Note: the PDK is modified. The flow below ran on IHP SG13G2 with a modified .lib file, in which the cells' delays, pin capacitances and power were randomly rescaled. The results are therefore not those of the original IHP SG13G2. The other PDK files (.lef, .gds, wire RC) are unchanged.

--- src/rtl/ring_icon_blink_pkg.sv ---
`default_nettype none
// ============================================================================
// Module : ring_icon_blink_pkg
// Brief  : Shared state encodings and widths for the alarm ringing icon.
// Rev    : 1.0  initial release
// ============================================================================
package ring_icon_blink_pkg;

  typedef enum logic [1:0] {
    ST_IDLE     = 2'd0,
    ST_RING_ON  = 2'd1,
    ST_RING_OFF = 2'd2,
    ST_ACKED    = 2'd3
  } state_t;

  localparam int c_ROM_AW = 7;
  localparam int c_ROM_DW = 8;
  localparam int c_RGB_W  = 12;

endpackage
`default_nettype wire

--- src/rtl/ring_glyph_rom.sv ---
`default_nettype none
// ============================================================================
// Module : ring_glyph_rom
// Brief  : 128x8 registered-read glyph ROM; bell tiles, clapper frame by swing.
// Rev    : 1.0  initial release
// ============================================================================
module ring_glyph_rom
  import ring_icon_blink_pkg::*;
(
  input  logic                clk,
  input  logic                reset,
  input  logic [c_ROM_AW-1:0] addr,
  output logic [c_ROM_DW-1:0] data
);

  // One 16-pixel bell row spans tiles 0 and 1; only the clapper rows move.
  function automatic logic [15:0] f_bell_row(input logic swing, input logic [3:0] row);
    case (row)
      4'd0:                f_bell_row = 16'h8181;
      4'd1:                f_bell_row = 16'h43C2;
      4'd2:                f_bell_row = 16'h07E0;
      4'd3:                f_bell_row = 16'h0FF0;
      4'd4, 4'd5, 4'd6:    f_bell_row = 16'h1FF8;
      4'd7, 4'd8:          f_bell_row = 16'h3FFC;
      4'd9:                f_bell_row = 16'h7FFE;
      4'd10, 4'd11:        f_bell_row = 16'hFFFF;
      4'd12:               f_bell_row = 16'h0180;
      4'd13:               f_bell_row = swing ? 16'h00C0 : 16'h0300;
      4'd14:               f_bell_row = swing ? 16'h0060 : 16'h0600;
      default:             f_bell_row = 16'h0000;
    endcase
  endfunction

  logic [15:0]         w_row;
  logic [c_ROM_DW-1:0] w_byte;

  always_comb begin
    w_row = f_bell_row(addr[6], addr[3:0]);
    case (addr[5:4])
      2'd0:    w_byte = w_row[15:8];
      2'd1:    w_byte = w_row[7:0];
      default: w_byte = '0;
    endcase
  end

  always_ff @(posedge clk or negedge reset) begin
    if (!reset) data <= '0;
    else        data <= w_byte;
  end

endmodule
`default_nettype wire

--- src/rtl/ring_icon_blink.sv ---
`default_nettype none
// ============================================================================
// Module : ring_icon_blink
// Brief  : Blinking, swinging alarm-bell icon layer with fixed 3-clk pixel latency.
// Rev    : 1.0  initial release
// ============================================================================
module ring_icon_blink
  import ring_icon_blink_pkg::*;
#(
  parameter int                 X0           = 576,
  parameter int                 Y0           = 320,
  parameter int                 N_TILES      = 2,
  parameter int                 SX           = 2,
  parameter int                 SY           = 2,
  parameter int                 BLINK_FRAMES = 30,
  parameter logic [c_RGB_W-1:0] FG_COLOR     = 12'hFFF
)(
  input  logic               clk,
  input  logic               reset,
  input  logic               enable,
  input  logic               ack,
  input  logic               frame_tick,
  input  logic               video_on,
  input  logic [9:0]         pix_x,
  input  logic [9:0]         pix_y,
  output logic [c_RGB_W-1:0] rgb_out,
  output logic               icon_on,
  output logic               ringing
);

  localparam int c_W  = N_TILES * (8 << SX);
  localparam int c_H  = 16 << SY;
  localparam int c_CW = (BLINK_FRAMES > 1) ? $clog2(BLINK_FRAMES) : 1;
  localparam logic [c_CW-1:0] c_TERM = c_CW'(BLINK_FRAMES - 1);
  localparam logic [10:0] c_X_LO = 11'(X0);
  localparam logic [10:0] c_X_HI = 11'(X0 + c_W);
  localparam logic [10:0] c_Y_LO = 11'(Y0);
  localparam logic [10:0] c_Y_HI = 11'(Y0 + c_H);

  state_t             r_state;
  logic [c_CW-1:0]    r_cnt;
  logic               r_swing;

  always_ff @(posedge clk or negedge reset) begin
    if (!reset) begin
      r_state <= ST_IDLE;
      r_cnt   <= '0;
      r_swing <= 1'b0;
      ringing <= 1'b0;
    end else if (!enable) begin
      r_state <= ST_IDLE;
      r_cnt   <= '0;
      r_swing <= 1'b0;
      ringing <= 1'b0;
    end else begin
      case (r_state)
        ST_IDLE: begin
          r_state <= ST_RING_ON;
          r_cnt   <= '0;
          ringing <= 1'b1;
        end
        ST_RING_ON, ST_RING_OFF: begin
          if (ack) begin
            r_state <= ST_ACKED;
            ringing <= 1'b0;
          end else if (frame_tick) begin
            if (r_cnt == c_TERM) begin
              r_cnt <= '0;
              if (r_state == ST_RING_ON) begin
                r_state <= ST_RING_OFF;
              end else begin
                r_state <= ST_RING_ON;
                r_swing <= ~r_swing;
              end
            end else begin
              r_cnt <= r_cnt + 1'b1;
            end
          end
        end
        default: r_state <= ST_ACKED;
      endcase
    end
  end

  // Address generation; 11-bit compares keep X0+width from wrapping.
  logic [10:0]         w_px, w_py;
  logic [9:0]          w_dx, w_dy;
  logic                w_hit;
  logic [c_ROM_AW-1:0] w_addr;
  logic                w_unused;

  assign w_px     = {1'b0, pix_x};
  assign w_py     = {1'b0, pix_y};
  assign w_dx     = pix_x - 10'(X0);
  assign w_dy     = pix_y - 10'(Y0);
  assign w_hit    = (w_px >= c_X_LO) && (w_px < c_X_HI) && (w_py >= c_Y_LO) && (w_py < c_Y_HI);
  assign w_addr   = {r_swing, w_dx[SX+4:SX+3], w_dy[SY+3:SY]};
  assign w_unused = ^{w_dx, w_dy};

  logic                r1_hit, r1_von, r2_hit, r2_von;
  logic [2:0]          r1_col, r2_col;
  logic [c_ROM_AW-1:0] r1_addr;
  logic [c_ROM_DW-1:0] w_rom_data;
  logic                w_bit, w_icon_next;

  ring_glyph_rom u_rom (
    .clk   (clk),
    .reset (reset),
    .addr  (r1_addr),
    .data  (w_rom_data)
  );

  assign w_bit       = w_rom_data[3'd7 - r2_col];
  assign w_icon_next = r2_hit & r2_von & (r_state == ST_RING_ON);

  always_ff @(posedge clk or negedge reset) begin
    if (!reset) begin
      r1_hit  <= 1'b0;
      r1_von  <= 1'b0;
      r1_col  <= '0;
      r1_addr <= '0;
      r2_hit  <= 1'b0;
      r2_von  <= 1'b0;
      r2_col  <= '0;
      icon_on <= 1'b0;
      rgb_out <= '0;
    end else begin
      r1_hit  <= w_hit;
      r1_von  <= video_on;
      r1_col  <= w_dx[SX+2:SX];
      r1_addr <= w_addr;
      r2_hit  <= r1_hit;
      r2_von  <= r1_von;
      r2_col  <= r1_col;
      icon_on <= w_icon_next;
      rgb_out <= (w_icon_next & w_bit) ? FG_COLOR : '0;
    end
  end

endmodule
`default_nettype wire

--- config.mk ---
export PLATFORM = ihp-sg13g2
export DESIGN_NAME = ring_icon_blink
export DESIGN_NICKNAME = d
export VERILOG_FILES = /design/src/rtl/ring_icon_blink_pkg.sv /design/src/rtl/ring_glyph_rom.sv /design/src/rtl/ring_icon_blink.sv
export SDC_FILE = /design/constraint.sdc
export NUM_CORES = 1
export LEC_CHECK = 0
export BUFFER_PORTS_ARGS = -buffer_cell sg13g2_buf_2
export CORE_MARGIN = 20
export CORE_UTILIZATION = 25
export CTS_CLUSTER_DIAMETER = 50
export DETAILED_ROUTE_END_ITERATION = 6
export LIB_FILES = /design/modified/sg13g2_stdcell_typ_1p20V_25C.lib
export MAX_ROUTING_LAYER = Metal4
export RECOVER_POWER = 50
export REMOVE_ABC_BUFFERS = 1
export SYNTH_ARGS = -nofsm -noshare
export SYNTH_HDL_FRONTEND = slang
export SYNTH_SLANG_ARGS = --single-unit
export TNS_END_PERCENT = 50
--- constraint.sdc ---
create_clock -name clk -period 0.8 [get_ports clk]
set_input_delay 0.08 -clock clk [delete_from_list [all_inputs] [get_ports clk]]
set_output_delay 0.08 -clock clk [all_outputs]
set_load 0.005 [all_outputs]
--- ihp-sg13g2_excerpts/config.mk ---
# Some lines of ihp-sg13g2/config.mk
# The design's config.mk overrides what is set with ?=.
export DONT_USE_CELLS += \
sg13g2_lgcp_1 \
sg13g2_sighold \
sg13g2_slgcp_1 \
sg13g2_dfrbp_2
export IO_PLACER_V ?= Metal2
export IO_PLACER_H ?= Metal3
export CORE_MARGIN ?= 17.5
export PLACE_DENSITY ?= 0.65
export MIN_ROUTING_LAYER    ?= Metal2
export MAX_ROUTING_LAYER    ?= Metal5
--- ihp-sg13g2_excerpts/tech.lef ---
# Some lines of ihp-sg13g2/lef/sg13g2_tech.lef
LAYER Metal1
  TYPE ROUTING ;
  DIRECTION HORIZONTAL ;
  PITCH 0.42 ;
  WIDTH 0.16 ;
END Metal1
LAYER Metal2
  TYPE ROUTING ;
  DIRECTION VERTICAL ;
  PITCH 0.48 ;
  WIDTH 0.20 ;
END Metal2
LAYER Metal3
  TYPE ROUTING ;
  DIRECTION HORIZONTAL ;
  PITCH 0.42 ;
  WIDTH 0.20 ;
END Metal3
LAYER Metal4
  TYPE ROUTING ;
  DIRECTION VERTICAL ;
  PITCH 0.48 ;
  WIDTH 0.20 ;
END Metal4
LAYER Metal5
  TYPE ROUTING ;
  DIRECTION HORIZONTAL ;
  PITCH 0.42 ;
  WIDTH 0.20 ;
END Metal5
# Some lines of ihp-sg13g2/lef/sg13g2_stdcell.lef
SITE CoreSite
  CLASS CORE ;
  SIZE 0.48 BY 3.78 ;
END CoreSite
--- ihp-sg13g2_excerpts/setRC.tcl ---
# Some lines of ihp-sg13g2/setRC.tcl
# kohm/um and pF/um, for estimates until the routed wires are extracted.
set_layer_rc -layer Metal2 -resistance 2.53519E-03 -capacitance 1.69121E-04
set_layer_rc -layer Metal3 -resistance 1.54329E-03 -capacitance 1.82832E-04
set_layer_rc -layer Metal4 -resistance 6.31424E-04 -capacitance 1.66454E-04
set_layer_rc -layer Metal5 -resistance 6.84051E-04 -capacitance 8.57431E-05
set_wire_rc -signal -resistance 2.07259E-03 -capacitance 1.73072E-04
set_wire_rc -clock -resistance 2.48603E-03 -capacitance 1.44812E-04
--- ihp-sg13g2_excerpts/modified/cells.lib ---
/* Modified .lib (not the original IHP SG13G2 values) */
/* Excerpt of the modified library that the flow read. It holds, for a selection of cell families,
   the type with the most total area after synthesis of run 1. Some cells of the worst setup path
   after synthesis of run 1 are included. Delay tables are given for some arcs of that path, cut to
   the rows and columns near its slews and loads. Of an arc's conditions, only those that set its
   delay on the path are kept. The other tables are samples, cut to their first index points. Other
   cells, attributes and tables are omitted. */
/* /design/modified/sg13g2_stdcell_typ_1p20V_25C.lib (modified) */
library (sg13g2_stdcell_typ_1p20V_25C) {
  delay_model : table_lookup;
  capacitive_load_unit (1,pf);
  leakage_power_unit : "1pW";
  time_unit : "1ns";
  voltage_unit : "1V";
  nom_voltage : 1.2;
  power_lut_template (POWER_7x7ds1) {
    variable_1 : input_transition_time;
    variable_2 : total_output_net_capacitance;
  }
  lu_table_template (TIMING_DELAY_7x7ds1) {
    variable_1 : input_net_transition;
    variable_2 : total_output_net_capacitance;
  }
  power_lut_template (passive_POWER_7x1ds1) {
    variable_1 : input_transition_time;
  }
  cell (sg13g2_a21oi_1) {
    area : 9.072;
    cell_leakage_power : 116.767;
    pin (Y) {
      direction : "output";
      function : "!((A1*A2)+B1)";
      internal_power () {
        related_pin : "B1";
        rise_power (POWER_7x7ds1) {
          index_1 ("0.0186, 0.0966, 0.174");
          index_2 ("0.001, 0.0234, 0.039");
          values ( \
            "0.00160949, 0.00193062, 0.00190099", \
            "0.00156683, 0.00175201, 0.00178648", \
            "0.00167735, 0.00169707, 0.00173977" \
          );
        }
      }
    }
    pin (A1) {
      direction : "input";
      capacitance : 0.00325503;
    }
    pin (A2) {
      direction : "input";
      capacitance : 0.00329345;
    }
    pin (B1) {
      direction : "input";
      capacitance : 0.00310855;
    }
  }
  cell (sg13g2_a21oi_2) {
    area : 14.5152;
    pin (Y) {
      direction : "output";
      function : "!((A1*A2)+B1)";
      timing () {
        related_pin : "A2";
        timing_sense : negative_unate;
        timing_type : combinational;
        cell_rise (TIMING_DELAY_7x7ds1) {
          index_1 ("0.0186, 0.0966");
          index_2 ("0.001, 0.0468, 0.078");
          values ( \
            "0.0433461, 0.157865, 0.234645", \
            "0.0667663, 0.186028, 0.262916" \
          );
        }
      }
    }
    pin (A1) {
      direction : "input";
      capacitance : 0.00627808;
    }
    pin (A2) {
      direction : "input";
      capacitance : 0.0065667;
    }
    pin (B1) {
      direction : "input";
      capacitance : 0.00609132;
    }
  }
  cell (sg13g2_and2_1) {
    area : 9.072;
    cell_leakage_power : 191.278;
    pin (X) {
      direction : "output";
      function : "(A*B)";
      timing () {
        related_pin : "A";
        timing_sense : positive_unate;
        timing_type : combinational;
        cell_rise (TIMING_DELAY_7x7ds1) {
          index_1 ("0.0186, 0.0966");
          index_2 ("0.001, 0.0234, 0.039");
          values ( \
            "0.0391155, 0.0796984, 0.105483", \
            "0.0581074, 0.0992645, 0.125004" \
          );
        }
      }
    }
    pin (A) {
      direction : "input";
      capacitance : 0.00244086;
    }
    pin (B) {
      direction : "input";
      capacitance : 0.00243468;
    }
  }
  cell (sg13g2_buf_1) {
    area : 7.2576;
    cell_leakage_power : 174.301;
    pin (X) {
      direction : "output";
      function : "A";
      timing () {
        related_pin : "A";
        timing_sense : positive_unate;
        timing_type : combinational;
        cell_rise (TIMING_DELAY_7x7ds1) {
          index_1 ("0.0186, 0.0966, 0.174");
          index_2 ("0.001, 0.0234, 0.039");
          values ( \
            "0.0357846, 0.0830268, 0.114402", \
            "0.0597415, 0.107444, 0.13887", \
            "0.0747274, 0.122961, 0.154327" \
          );
        }
      }
    }
    pin (A) {
      direction : "input";
      capacitance : 0.00282924;
    }
  }
  cell (sg13g2_dfrbpq_1) {
    area : 48.9888;
    cell_leakage_power : 484.99;
    pin (Q) {
      direction : "output";
      function : "IQ";
      timing () {
        related_pin : "CLK";
        timing_sense : non_unate;
        timing_type : rising_edge;
        cell_rise (TIMING_DELAY_7x7ds1) {
          index_1 ("0.0186, 0.0966");
          index_2 ("0.001, 0.0234, 0.039");
          values ( \
            "0.0969134, 0.137365, 0.164221", \
            "0.120207, 0.161015, 0.187943" \
          );
        }
      }
    }
    pin (CLK) {
      direction : "input";
      capacitance : 0.00240962;
      internal_power () {
        rise_power (passive_POWER_7x1ds1) {
          index_1 ("0.0186, 0.0966, 0.174");
          values ( \
            "0.0119305, 0.0115133, 0.0115419" \
          );
        }
      }
    }
    pin (D) {
      direction : "input";
      capacitance : 0.00123507;
    }
    pin (RESET_B) {
      direction : "input";
      capacitance : 0.00442539;
    }
    ff (IQ,IQN) {
      clear : "RESET_B'";
      clocked_on : "CLK";
      next_state : "D";
    }
  }
  cell (sg13g2_inv_1) {
    area : 5.4432;
    cell_leakage_power : 68.6735;
    pin (Y) {
      direction : "output";
      function : "!(A)";
      timing () {
        related_pin : "A";
        timing_sense : negative_unate;
        timing_type : combinational;
        cell_rise (TIMING_DELAY_7x7ds1) {
          index_1 ("0.0186, 0.0966");
          index_2 ("0.001, 0.0234");
          values ( \
            "0.0146009, 0.0602768", \
            "0.0282817, 0.0904391" \
          );
        }
      }
    }
    pin (A) {
      direction : "input";
      capacitance : 0.00263805;
    }
  }
  cell (sg13g2_mux2_1) {
    area : 18.144;
    pin (X) {
      direction : "output";
      function : "(!S*A0)+(S*A1)";
      timing () {
        related_pin : "S";
        timing_sense : positive_unate;
        timing_type : combinational;
        when : "(!A0 * A1)";
        cell_fall (TIMING_DELAY_7x7ds1) {
          index_1 ("0.0186, 0.0966, 0.174");
          index_2 ("0.001, 0.0234");
          values ( \
            "0.0746794, 0.120131", \
            "0.0957168, 0.141326", \
            "0.110875, 0.157412" \
          );
        }
      }
    }
    pin (A0) {
      direction : "input";
      capacitance : 0.00258591;
    }
    pin (A1) {
      direction : "input";
      capacitance : 0.00268269;
    }
    pin (S) {
      direction : "input";
      capacitance : 0.00469679;
    }
  }
  cell (sg13g2_mux4_1) {
    area : 38.1024;
    cell_leakage_power : 860.204;
    pin (X) {
      direction : "output";
      function : "(A0*(!S0*!S1))+(A1*(S0*!S1))+(A2*(!S0*S1))+(A3*(S0*S1))";
    }
    pin (A0) {
      direction : "input";
      capacitance : 0.00258763;
    }
    pin (A1) {
      direction : "input";
      capacitance : 0.00256656;
    }
    pin (A2) {
      direction : "input";
      capacitance : 0.00258638;
    }
    pin (A3) {
      direction : "input";
      capacitance : 0.00264381;
    }
    pin (S0) {
      direction : "input";
      capacitance : 0.00767137;
    }
    pin (S1) {
      direction : "input";
      capacitance : 0.00466679;
    }
  }
  cell (sg13g2_nand2_1) {
    area : 7.2576;
    cell_leakage_power : 76.3709;
    pin (Y) {
      direction : "output";
      function : "!(A*B)";
    }
    pin (A) {
      direction : "input";
      capacitance : 0.00314566;
    }
    pin (B) {
      direction : "input";
      capacitance : 0.00324615;
    }
  }
  cell (sg13g2_nand4_1) {
    area : 10.8864;
    pin (Y) {
      direction : "output";
      function : "!(A*B*C*D)";
      timing () {
        related_pin : "D";
        timing_sense : negative_unate;
        timing_type : combinational;
        cell_fall (TIMING_DELAY_7x7ds1) {
          index_1 ("0.0186, 0.0966");
          index_2 ("0.001, 0.0234");
          values ( \
            "0.0514329, 0.161752", \
            "0.0674523, 0.179791" \
          );
        }
      }
    }
    pin (A) {
      direction : "input";
      capacitance : 0.00312942;
    }
    pin (B) {
      direction : "input";
      capacitance : 0.00328127;
    }
    pin (C) {
      direction : "input";
      capacitance : 0.00330169;
    }
    pin (D) {
      direction : "input";
      capacitance : 0.00326928;
    }
  }
  cell (sg13g2_nor2b_1) {
    area : 9.072;
    cell_leakage_power : 135.468;
    pin (Y) {
      direction : "output";
      function : "!(A+!B_N)";
      timing () {
        related_pin : "A";
        timing_sense : negative_unate;
        timing_type : combinational;
        cell_rise (TIMING_DELAY_7x7ds1) {
          index_1 ("0.0186, 0.0966");
          index_2 ("0.001, 0.0234, 0.039");
          values ( \
            "0.0197803, 0.0941293, 0.144623", \
            "0.0326223, 0.113882, 0.16444" \
          );
        }
      }
    }
    pin (A) {
      direction : "input";
      capacitance : 0.00283578;
    }
    pin (B_N) {
      direction : "input";
      capacitance : 0.00219795;
    }
  }
  cell (sg13g2_o21ai_1) {
    area : 9.072;
    cell_leakage_power : 124.107;
    pin (Y) {
      direction : "output";
      function : "!((A1+A2)*B1)";
      timing () {
        related_pin : "A1";
        timing_sense : negative_unate;
        timing_type : combinational;
        cell_rise (TIMING_DELAY_7x7ds1) {
          index_1 ("0.0186, 0.0966, 0.174");
          index_2 ("0.001, 0.0234, 0.039");
          values ( \
            "0.0461206, 0.154303, 0.228379", \
            "0.0657903, 0.176662, 0.250934", \
            "0.07858, 0.195798, 0.270341" \
          );
        }
      }
      internal_power () {
        related_pin : "B1";
        rise_power (POWER_7x7ds1) {
          index_1 ("0.0186, 0.0966, 0.174");
          index_2 ("0.001, 0.0234");
          values ( \
            "0.00184697, 0.00240706", \
            "0.00167971, 0.00214965", \
            "0.00184142, 0.00199189" \
          );
        }
      }
    }
    pin (A1) {
      direction : "input";
      capacitance : 0.00421444;
    }
    pin (A2) {
      direction : "input";
      capacitance : 0.00417575;
    }
    pin (B1) {
      direction : "input";
      capacitance : 0.00401204;
    }
  }
  cell (sg13g2_or2_1) {
    area : 9.072;
    cell_leakage_power : 140.172;
    pin (X) {
      direction : "output";
      function : "(A+B)";
      timing () {
        related_pin : "A";
        timing_sense : positive_unate;
        timing_type : combinational;
        cell_fall (TIMING_DELAY_7x7ds1) {
          index_1 ("0.0966, 0.174");
          index_2 ("0.001, 0.0234");
          values ( \
            "0.070811, 0.108784", \
            "0.0827051, 0.121654" \
          );
        }
      }
    }
    pin (A) {
      direction : "input";
      capacitance : 0.00246875;
    }
    pin (B) {
      direction : "input";
      capacitance : 0.00229712;
    }
  }
  cell (sg13g2_xnor2_1) {
    area : 14.5152;
    cell_leakage_power : 188.924;
    pin (Y) {
      direction : "output";
      function : "!(A^B)";
      timing () {
        related_pin : "A";
        timing_sense : non_unate;
        timing_type : combinational;
        cell_rise (TIMING_DELAY_7x7ds1) {
          index_1 ("0.0186, 0.0966, 0.174");
          index_2 ("0.001, 0.0234");
          values ( \
            "0.0538521, 0.184551", \
            "0.0811184, 0.216397", \
            "0.0980567, 0.243903" \
          );
        }
      }
    }
    pin (A) {
      direction : "input";
      capacitance : 0.00505961;
    }
    pin (B) {
      direction : "input";
      capacitance : 0.00457948;
    }
  }
}
The following results are with the modified .lib, not the original.
## The excerpt's cells in the synthesized netlist of run 1

Cells by type:

| cell | number | area of all instances (µm²) |
|---|---|---|
| dfrbpq_1 | 36 | 1,763.6 |
| a21oi_1 | 18 | 163.3 |
| o21ai_1 | 15 | 136.1 |
| nor2b_1 | 9 | 81.6 |
| buf_1 | 11 | 79.8 |
| mux4_1 | 2 | 76.2 |
| nand2_1 | 10 | 72.6 |
| inv_1 | 8 | 43.5 |
| and2_1 | 4 | 36.3 |
| mux2_1 | 2 | 36.3 |
| xnor2_1 | 2 | 29.0 |
| or2_1 | 3 | 27.2 |
| a21oi_2 | 1 | 14.5 |
| nand4_1 | 1 | 10.9 |
| other types (13) | 46 | 460.7 |
| all cells | 168 | 3,031.7 |

## Slew, load and delay along the worst setup path after synthesis of run 1

Ideal clock, no wire load.

| launch | value |
|---|---|
| kind | reg-to-reg |
| launch clock arrival | 0.0000 ns |

Arc by arc:

| cell | pins | transitions | input slew (ns) | fanout | load capacitance (pF) | cell delay (ns) |
|---|---|---|---|---|---|---|
| dfrbpq_1 | CLK -> Q | rise -> rise | 0.0000 | 5 | 0.0170 | 0.1202 |
| nand4_1 | D -> Y | rise -> fall | 0.0487 | 4 | 0.0126 | 0.1153 |
| or2_1 | A -> X | fall -> fall | 0.1081 | 2 | 0.0088 | 0.0858 |
| mux2_1 | S -> X | fall -> fall | 0.0264 | 1 | 0.0065 | 0.0879 |
| a21oi_2 | A2 -> Y | fall -> rise | 0.0310 | 1 | 0.0012 | 0.0476 |

| at the end point | value |
|---|---|
| arrival | 0.4567 ns |
| required time | 0.7263 ns |
| setup slack | 0.2696 ns |

The following results are with the modified .lib, not the original.
==> results.yml, run 1 <==
status:
  outcome: "finished, final reports clean"
critical_path:
  crit_chain: "nand4_1 -> or2_1 -> mux2_1 -> a21oi_2"
  worst_ep_arrival_time_ns: 0.70
  path_delay_family: "simple AND/OR/NAND/NOR gates"
  worstPathMaxFanout: 5
  crit_slowest_cell: "nand4_1"
  crit_type: "reg -> reg"
  critPathBufInv: 0
  worst_setup_path_end_kind: "flip-flop"
  cp.required_ns: 0.88
  startpoint_type: "flip-flop"
  cp_slowest_stage_delay_ns: 0.15
synth:
  syn_avg_cell_area_sq_um: 18.0
  synth_mux_area_share_pct: 3.71
  synth_comb_area_leader: "simple AND/OR/NAND/NOR gates"
  ys_seq_elements: 36
  yosysTopAreaCell: "dfrbpq_1"
  synth_compound_area_share_pct: 14.4
  syn_area_sq_um: 3030
  yosys_warnings: 1
  yosysSeqAreaShare_pct: 58.2
  yosys-top-cells-area: "dfrbpq_1, a21oi_1, o21ai_1, nor2b_1, buf_1"
  synth_top_cell_area_share_pct: 58.2
  synthXorXnorAreaFrac_pct: 1.44
  synth_cell_types: 27
  syn_inst: 168
  synth_flop_cell: "dfrbpq_1"
  yosys.area_share.simple_pct: 17.4
layout:
  layout.nets: 247
  fillers: 771
  layout_common_cells: "dfrbpq_1, buf_2, a21oi_1, o21ai_1, inv_1"
  layout-drive-gt1-share_pct: 20.2
  layout_commonest_cell: "dfrbpq_1"
  postLayoutCoreUtil_pct: 31.3
  syn_to_final_growth_pct: 20.0
  antennaDiodeCount: 0
sta:
  tns_ns: 0
  fin_crit_sh_pct: 77.0
  hold_violations: 0
  rsz0062_at_grt: "false"
  fmax_mhz: 1620
  maxSlewHeadroom_pct: 94.1
  fin_ws_ns: 0.184
  worstMarginPinSlew_ns: 0.149
  finClkSkew_ns: 0.00274
  maxSlewViolCount: 0
  setup_violations: 0
  holdWs_ns: 0.0227
  drv_fanout: 0
  period_needed_ns: 0.616
floorplan:
  core.rowCount: 28
  core_sq_um: 11600
  start_util_pct: 26.1
  io_pins: 40
  nWellTaps: 0
  die_area_sq_um: 22500
  die_x_um: 150
  fp.dieH_um: 150
route:
  drt_iter0_markers: 81
  drtAntennaViolNets: 0
  firstDrtPassIters: 4
  wire_per_inst_um: 22.8
  wl_mm: 5.08
  vias: 1286
  vias_per_cell: 5.77
  drc: 0
cts:
  cts_tree: "built"
  cts.clk_slew.worst_paths_ns: 0.03
  clock_path_buffers: 2
  cts.sinks: 36
  post-cts-setup-buffers: 0
  worstSkewPairLatency_ns: 0.16
  h-tree-depth: 3
  cts_root_buf: "buf_4"
  tritoncts.num_buffers: 9
place:
  hpwl_mm: 3.82
  numPortBuffers: 35
  gp_congestion: 0.635
  place_ws_ns: 0.191
global_routing:
  grt_max_degree: 9
  grt_pass1_vias: 1331
  grt_pass1_wl_mm: 8.04
  grt_overflow_total: 0
  antenna_found_initial: 0
  grt_use_total_pct: 4.52
hold_path:
  hold_class: "in -> reg"
power_and_ir_drop:
  irDropWorstVdd_uv: 4870
  power_density_nw_per_um2: 1050
  p_leak_uw: 0.837
flow_run:
  cap_violations: 0
==> cells in the mapped netlist (all sizes together) (3+ instances only) <==
master / number
and2: 4
nand3b: 4
nand3: 5
nand2: 10
a22oi: 5
dfrbpq: 36
a21oi: 19
or2: 3
o21ai: 15
nor2: 11
nor2b: 9
buf: 14
nand2b: 6
inv: 8
a21o: 3
==> cell type report <==
cell class | instances | area (sq um) | area share, %
sequential | 36 | 1760 | 48.5
clock inverter | 4 | 21.8 | 0.599
multi-input combinational | 110 | 1120 | 30.7
inverter | 8 | 43.5 | 1.20
timing repair buffer | 56 | 561 | 15.4
clock buffer | 9 | 131 | 3.59
==> report_power, final <==
part	switching, uW	internal [uW]
Clock	381	463
Sequential	36.4	2690
Combinational	118	121
Total	535	3280
==> routing by layer <==
metal / global-route usage, % / up-vias / part of all wire, % / routed length (um)
Metal2: 8.44 / 560 / 53 / 2680
Metal4: 0 / 0 / 0.67 / 34
Metal3: 4.97 / 12 / 46 / 2360
Metal1: - / 714 / - / -
Metal5: - / - / 0 / 0
==> worst reg2reg max path, stage by stage (launching register included) <==
cell	delay, ns
dfrbpq_1	0.14
nand4_1	0.15
or2_1	0.10
mux2_1	0.09
a21oi_2	0.06
==> path summary, 6_finish.rpt <==
kind / startpoint / end / slack (ns) / depth (start not counted)
min in group asynchronous: reset / r1_von / 0.09 / 1
worst min-delay path: pix_y[8] / r1_hit / 0.02 / 2
worst min register to register: r1_hit / r2_hit / 0.12 / 0
worst max-delay path: r_cnt[4] / r_state[0] / 0.18 / 4
max in group asynchronous: reset / r1_col[1] / 0.54 / 2
worst max register to register: r_cnt[4] / r_state[0] / 0.18 / 4
==> logic make-up (layout without fill, tap and decap cells) <==
logic type,after synthesis,count (layout)
buffers and inverters,22,77
and+or+nand+nor,59,59
xor gates and xnor gates,3,3
muxes,4,4
DFF,36,36
AOI/OAI and AO/OA,44,44
==> state kept, by name, summed over array words and instances, names as in the netlist <==
name / flops
u_rom.data: 8
r1_addr: 7
r_cnt: 5
r1_col: 3
r2_col: 3
r_state: 2
icon_on: 1
r1_hit: 1
r1_von: 1
r2_hit: 1
r2_von: 1
r_swing: 1
rgb_out: 1
ringing: 1
==> stage by stage <==
stage          instance area [sq um]  instances  power, uW
2_1_floorplan                   2920        154       2850
3_3_place_gp                    3320        200       2950
3_5_place_dp                    3320        200       2950
4_1_cts                         3640        223       3850
5_1_grt                         3640        223       3950
6_report                        3640        223       3810
==> repair_timing <==
action	in CTS	in global routing
resized for setup	0	0
hold endpoints to repair	10	0
hold buffers	10	0
Note: power is estimated with default switching activity, not from simulation.
==> run 2: changes to the inputs <==
Settings changed: ABC_AREA set to 1.
The following results are with the modified .lib, not the original.
==> results.yml, run 2 <==
sta:
  period_needed_ns: 0.564
  fin_crit_sh_pct: 70.5
  tns_ns: 0
  maxSlewHeadroom_pct: 94.0
  setup_violations: 0
  finClkSkew_ns: 0.00546
  worstMarginPinSlew_ns: 0.150
  hold_violations: 0
  drv_fanout: 0
  rsz0062_at_grt: "false"
  fmax_mhz: 1770
  maxSlewViolCount: 0
synth:
  synth_cell_types: 19
  yosys-top-cells-area: "dfrbpq_1, nand2_1, nor2_1, nor3_1, inv_1"
  ys_seq_elements: 36
  synth_top_cell_area_share_pct: 53.8
  synth_most_common_cell: "nand2_1"
  ys_top_cells_by_count: "nand2_1, nor2_1, dfrbpq_1"
  syn_avg_cell_area_sq_um: 14.4
  yosysTopAreaCell: "dfrbpq_1"
  syn_area_sq_um: 3280
  syn_inst: 228
  synth_flop_cell: "dfrbpq_1"
  yosys_warnings: 1
  yosysSeqAreaShare_pct: 53.8
critical_path:
  crit_type: "reg -> out"
  cp-startpoint: "rgb_out[10]"
  startpoint_type: "flip-flop"
  worst_setup_path_end_kind: "primary output"
  r2r_start: "r_state[0]"
  worst_ep_arrival_time_ns: 0.48
  worstPathMaxFanout: 8
  cp.required_ns: 0.72
layout:
  syn_to_final_growth_pct: 18.8
  top_register: "u_rom.data"
  layout_common_cells: "nand2_1, nor2_1, dfrbpq_1, buf_2, inv_1"
  largest_register_ffs: 8
  layout.nets: 308
  layout_commonest_cell: "nand2_1"
  top_regs: "u_rom.data: 8 flops, r1_addr: 7 flops, r_cnt: 5 flops"
  layout-drive-gt1-share_pct: 21.5
  fillers: 844
  antennaDiodeCount: 0
place:
  numPortBuffers: 35
  hpwl_mm: 4.18
  gp_congestion: 0.647
global_routing:
  antenna_found_initial: 0
  grt_pass1_wl_mm: 8.27
  grt_overflow_total: 0
  grt_use_total_pct: 4.32
  grt_pass1_vias: 1449
  grt_max_degree: 9
route:
  vias: 1444
  vias_per_cell: 5.08
  firstDrtPassIters: 4
  drtAntennaViolNets: 0
  wl_mm: 5.17
  drc: 0
  drt_iter0_markers: 52
  wire_per_inst_um: 18.2
power_and_ir_drop:
  p_leak_uw: 0.896
  intPower_uw: 3380
  switching_share_pct: 16.7
  power_density_nw_per_um2: 1040
  clkPwrFrac_pct: 21.0
  switching_power_uw: 678
  pwr-share-comb_pct: 9.4
  irDropWorstVdd_uv: 8010
  p_seq_share_pct: 69.6
  power_uw: 4060
cts:
  cts_tree: "built"
  cts.clk_slew.worst_paths_ns: 0.03
  clock_path_buffers: 2
  cts.sinks: 36
  h-tree-depth: 3
  worstSkewPairLatency_ns: 0.16
  tritoncts.num_buffers: 9
  cts_root_buf: "buf_4"
floorplan:
  die_area_sq_um: 23900
  core_sq_um: 12500
  nWellTaps: 0
  fp.dieH_um: 155
  start_util_pct: 26.2
  core.rowCount: 29
  die_x_um: 155
  io_pins: 40
flow_run:
  cap_violations: 0
hold_path:
  hold_class: "in -> reg"
  hp-start: "pix_x[9]"
status:
  outcome: "finished, final reports clean"
run 2: changes by cell type after synthesis, moves of 5 or more:
cell     delta
a21oi_1    -17
a22oi_1     -5
inv_1      +16
nand2_1    +45
nor2_1     +30
nor2_2      +6
nor3_1     +13
o21ai_1     -7
run 2: path summary, 6_finish.rpt:
path	to	slack [ns]	cells after the start
min	r1_hit	0.02	3
max reg2reg	r_cnt[1]	0.28	8
min reg2reg	r2_hit	0.12	0
min in group asynchronous	r_state[1]	0.09	1
max	rgb_out[5]	0.24	2
max in group asynchronous	r2_col[1]	0.41	3
run 2: cell families after synthesis:
logic type / synth area share [%]
and+or+nand+nor: 36.3
buffers and inverters: 7.41
DFF: 53.8
AOI/OAI and AO/OA: 2.49
run 2: metal layers:
metal	vias up	wire, um	global-route usage [%]
Metal4	0	61	0
Metal3	8	2160	5.23
Metal2	601	2940	7.46
Metal5	-	0	-
Metal1	835	-	-
run 2: metrics by stage:
stage          util (%)  area (sq um)  hold slack [ns]  instances  setup slack [ns]
6_report           31.1          3900           0.0250        284             0.236
3_3_place_gp       28.7          3590            0.113        261             0.294
5_1_grt            31.1          3900          0.00684        284             0.202
4_1_cts            31.2          3910           0.0152        284             0.227
3_5_place_dp       28.7          3590            0.113        261             0.291
2_1_floorplan         -          3200            0.100        217             0.357
run 2: power groups by stage:
stage	combinational, uW	clock, uW	sequential [uW]
after detailed placement	353	0	2840
after CTS	388	893	2820
after floorplan	224	0	2830
final	381	851	2830
after global placement	346	0	2840
after global routing	430	967	2830
run 2: final cells by class:
class,instances,area [sq um],area share (%)
multi-input cells,154,1270,32.7
inverters,27,163,4.19
clock inverters,4,21.8,0.559
clock buffers,9,131,3.35
flip-flops and latches,36,1760,45.3
repair buffers,54,543,13.9
run 2: timing repair:
action | in CTS | in global routing
endpoints found under the hold margin | 10 | 0
hold buffers | 10 | 0
setup buffers | 0 | 0
gates resized for setup | 0 | 0
run 2: worst max-delay path, cell delays in order, from the launching register on:
cell	delay, ns
dfrbpq_1	0.13
buf_1	0.11
buf_2	0.08
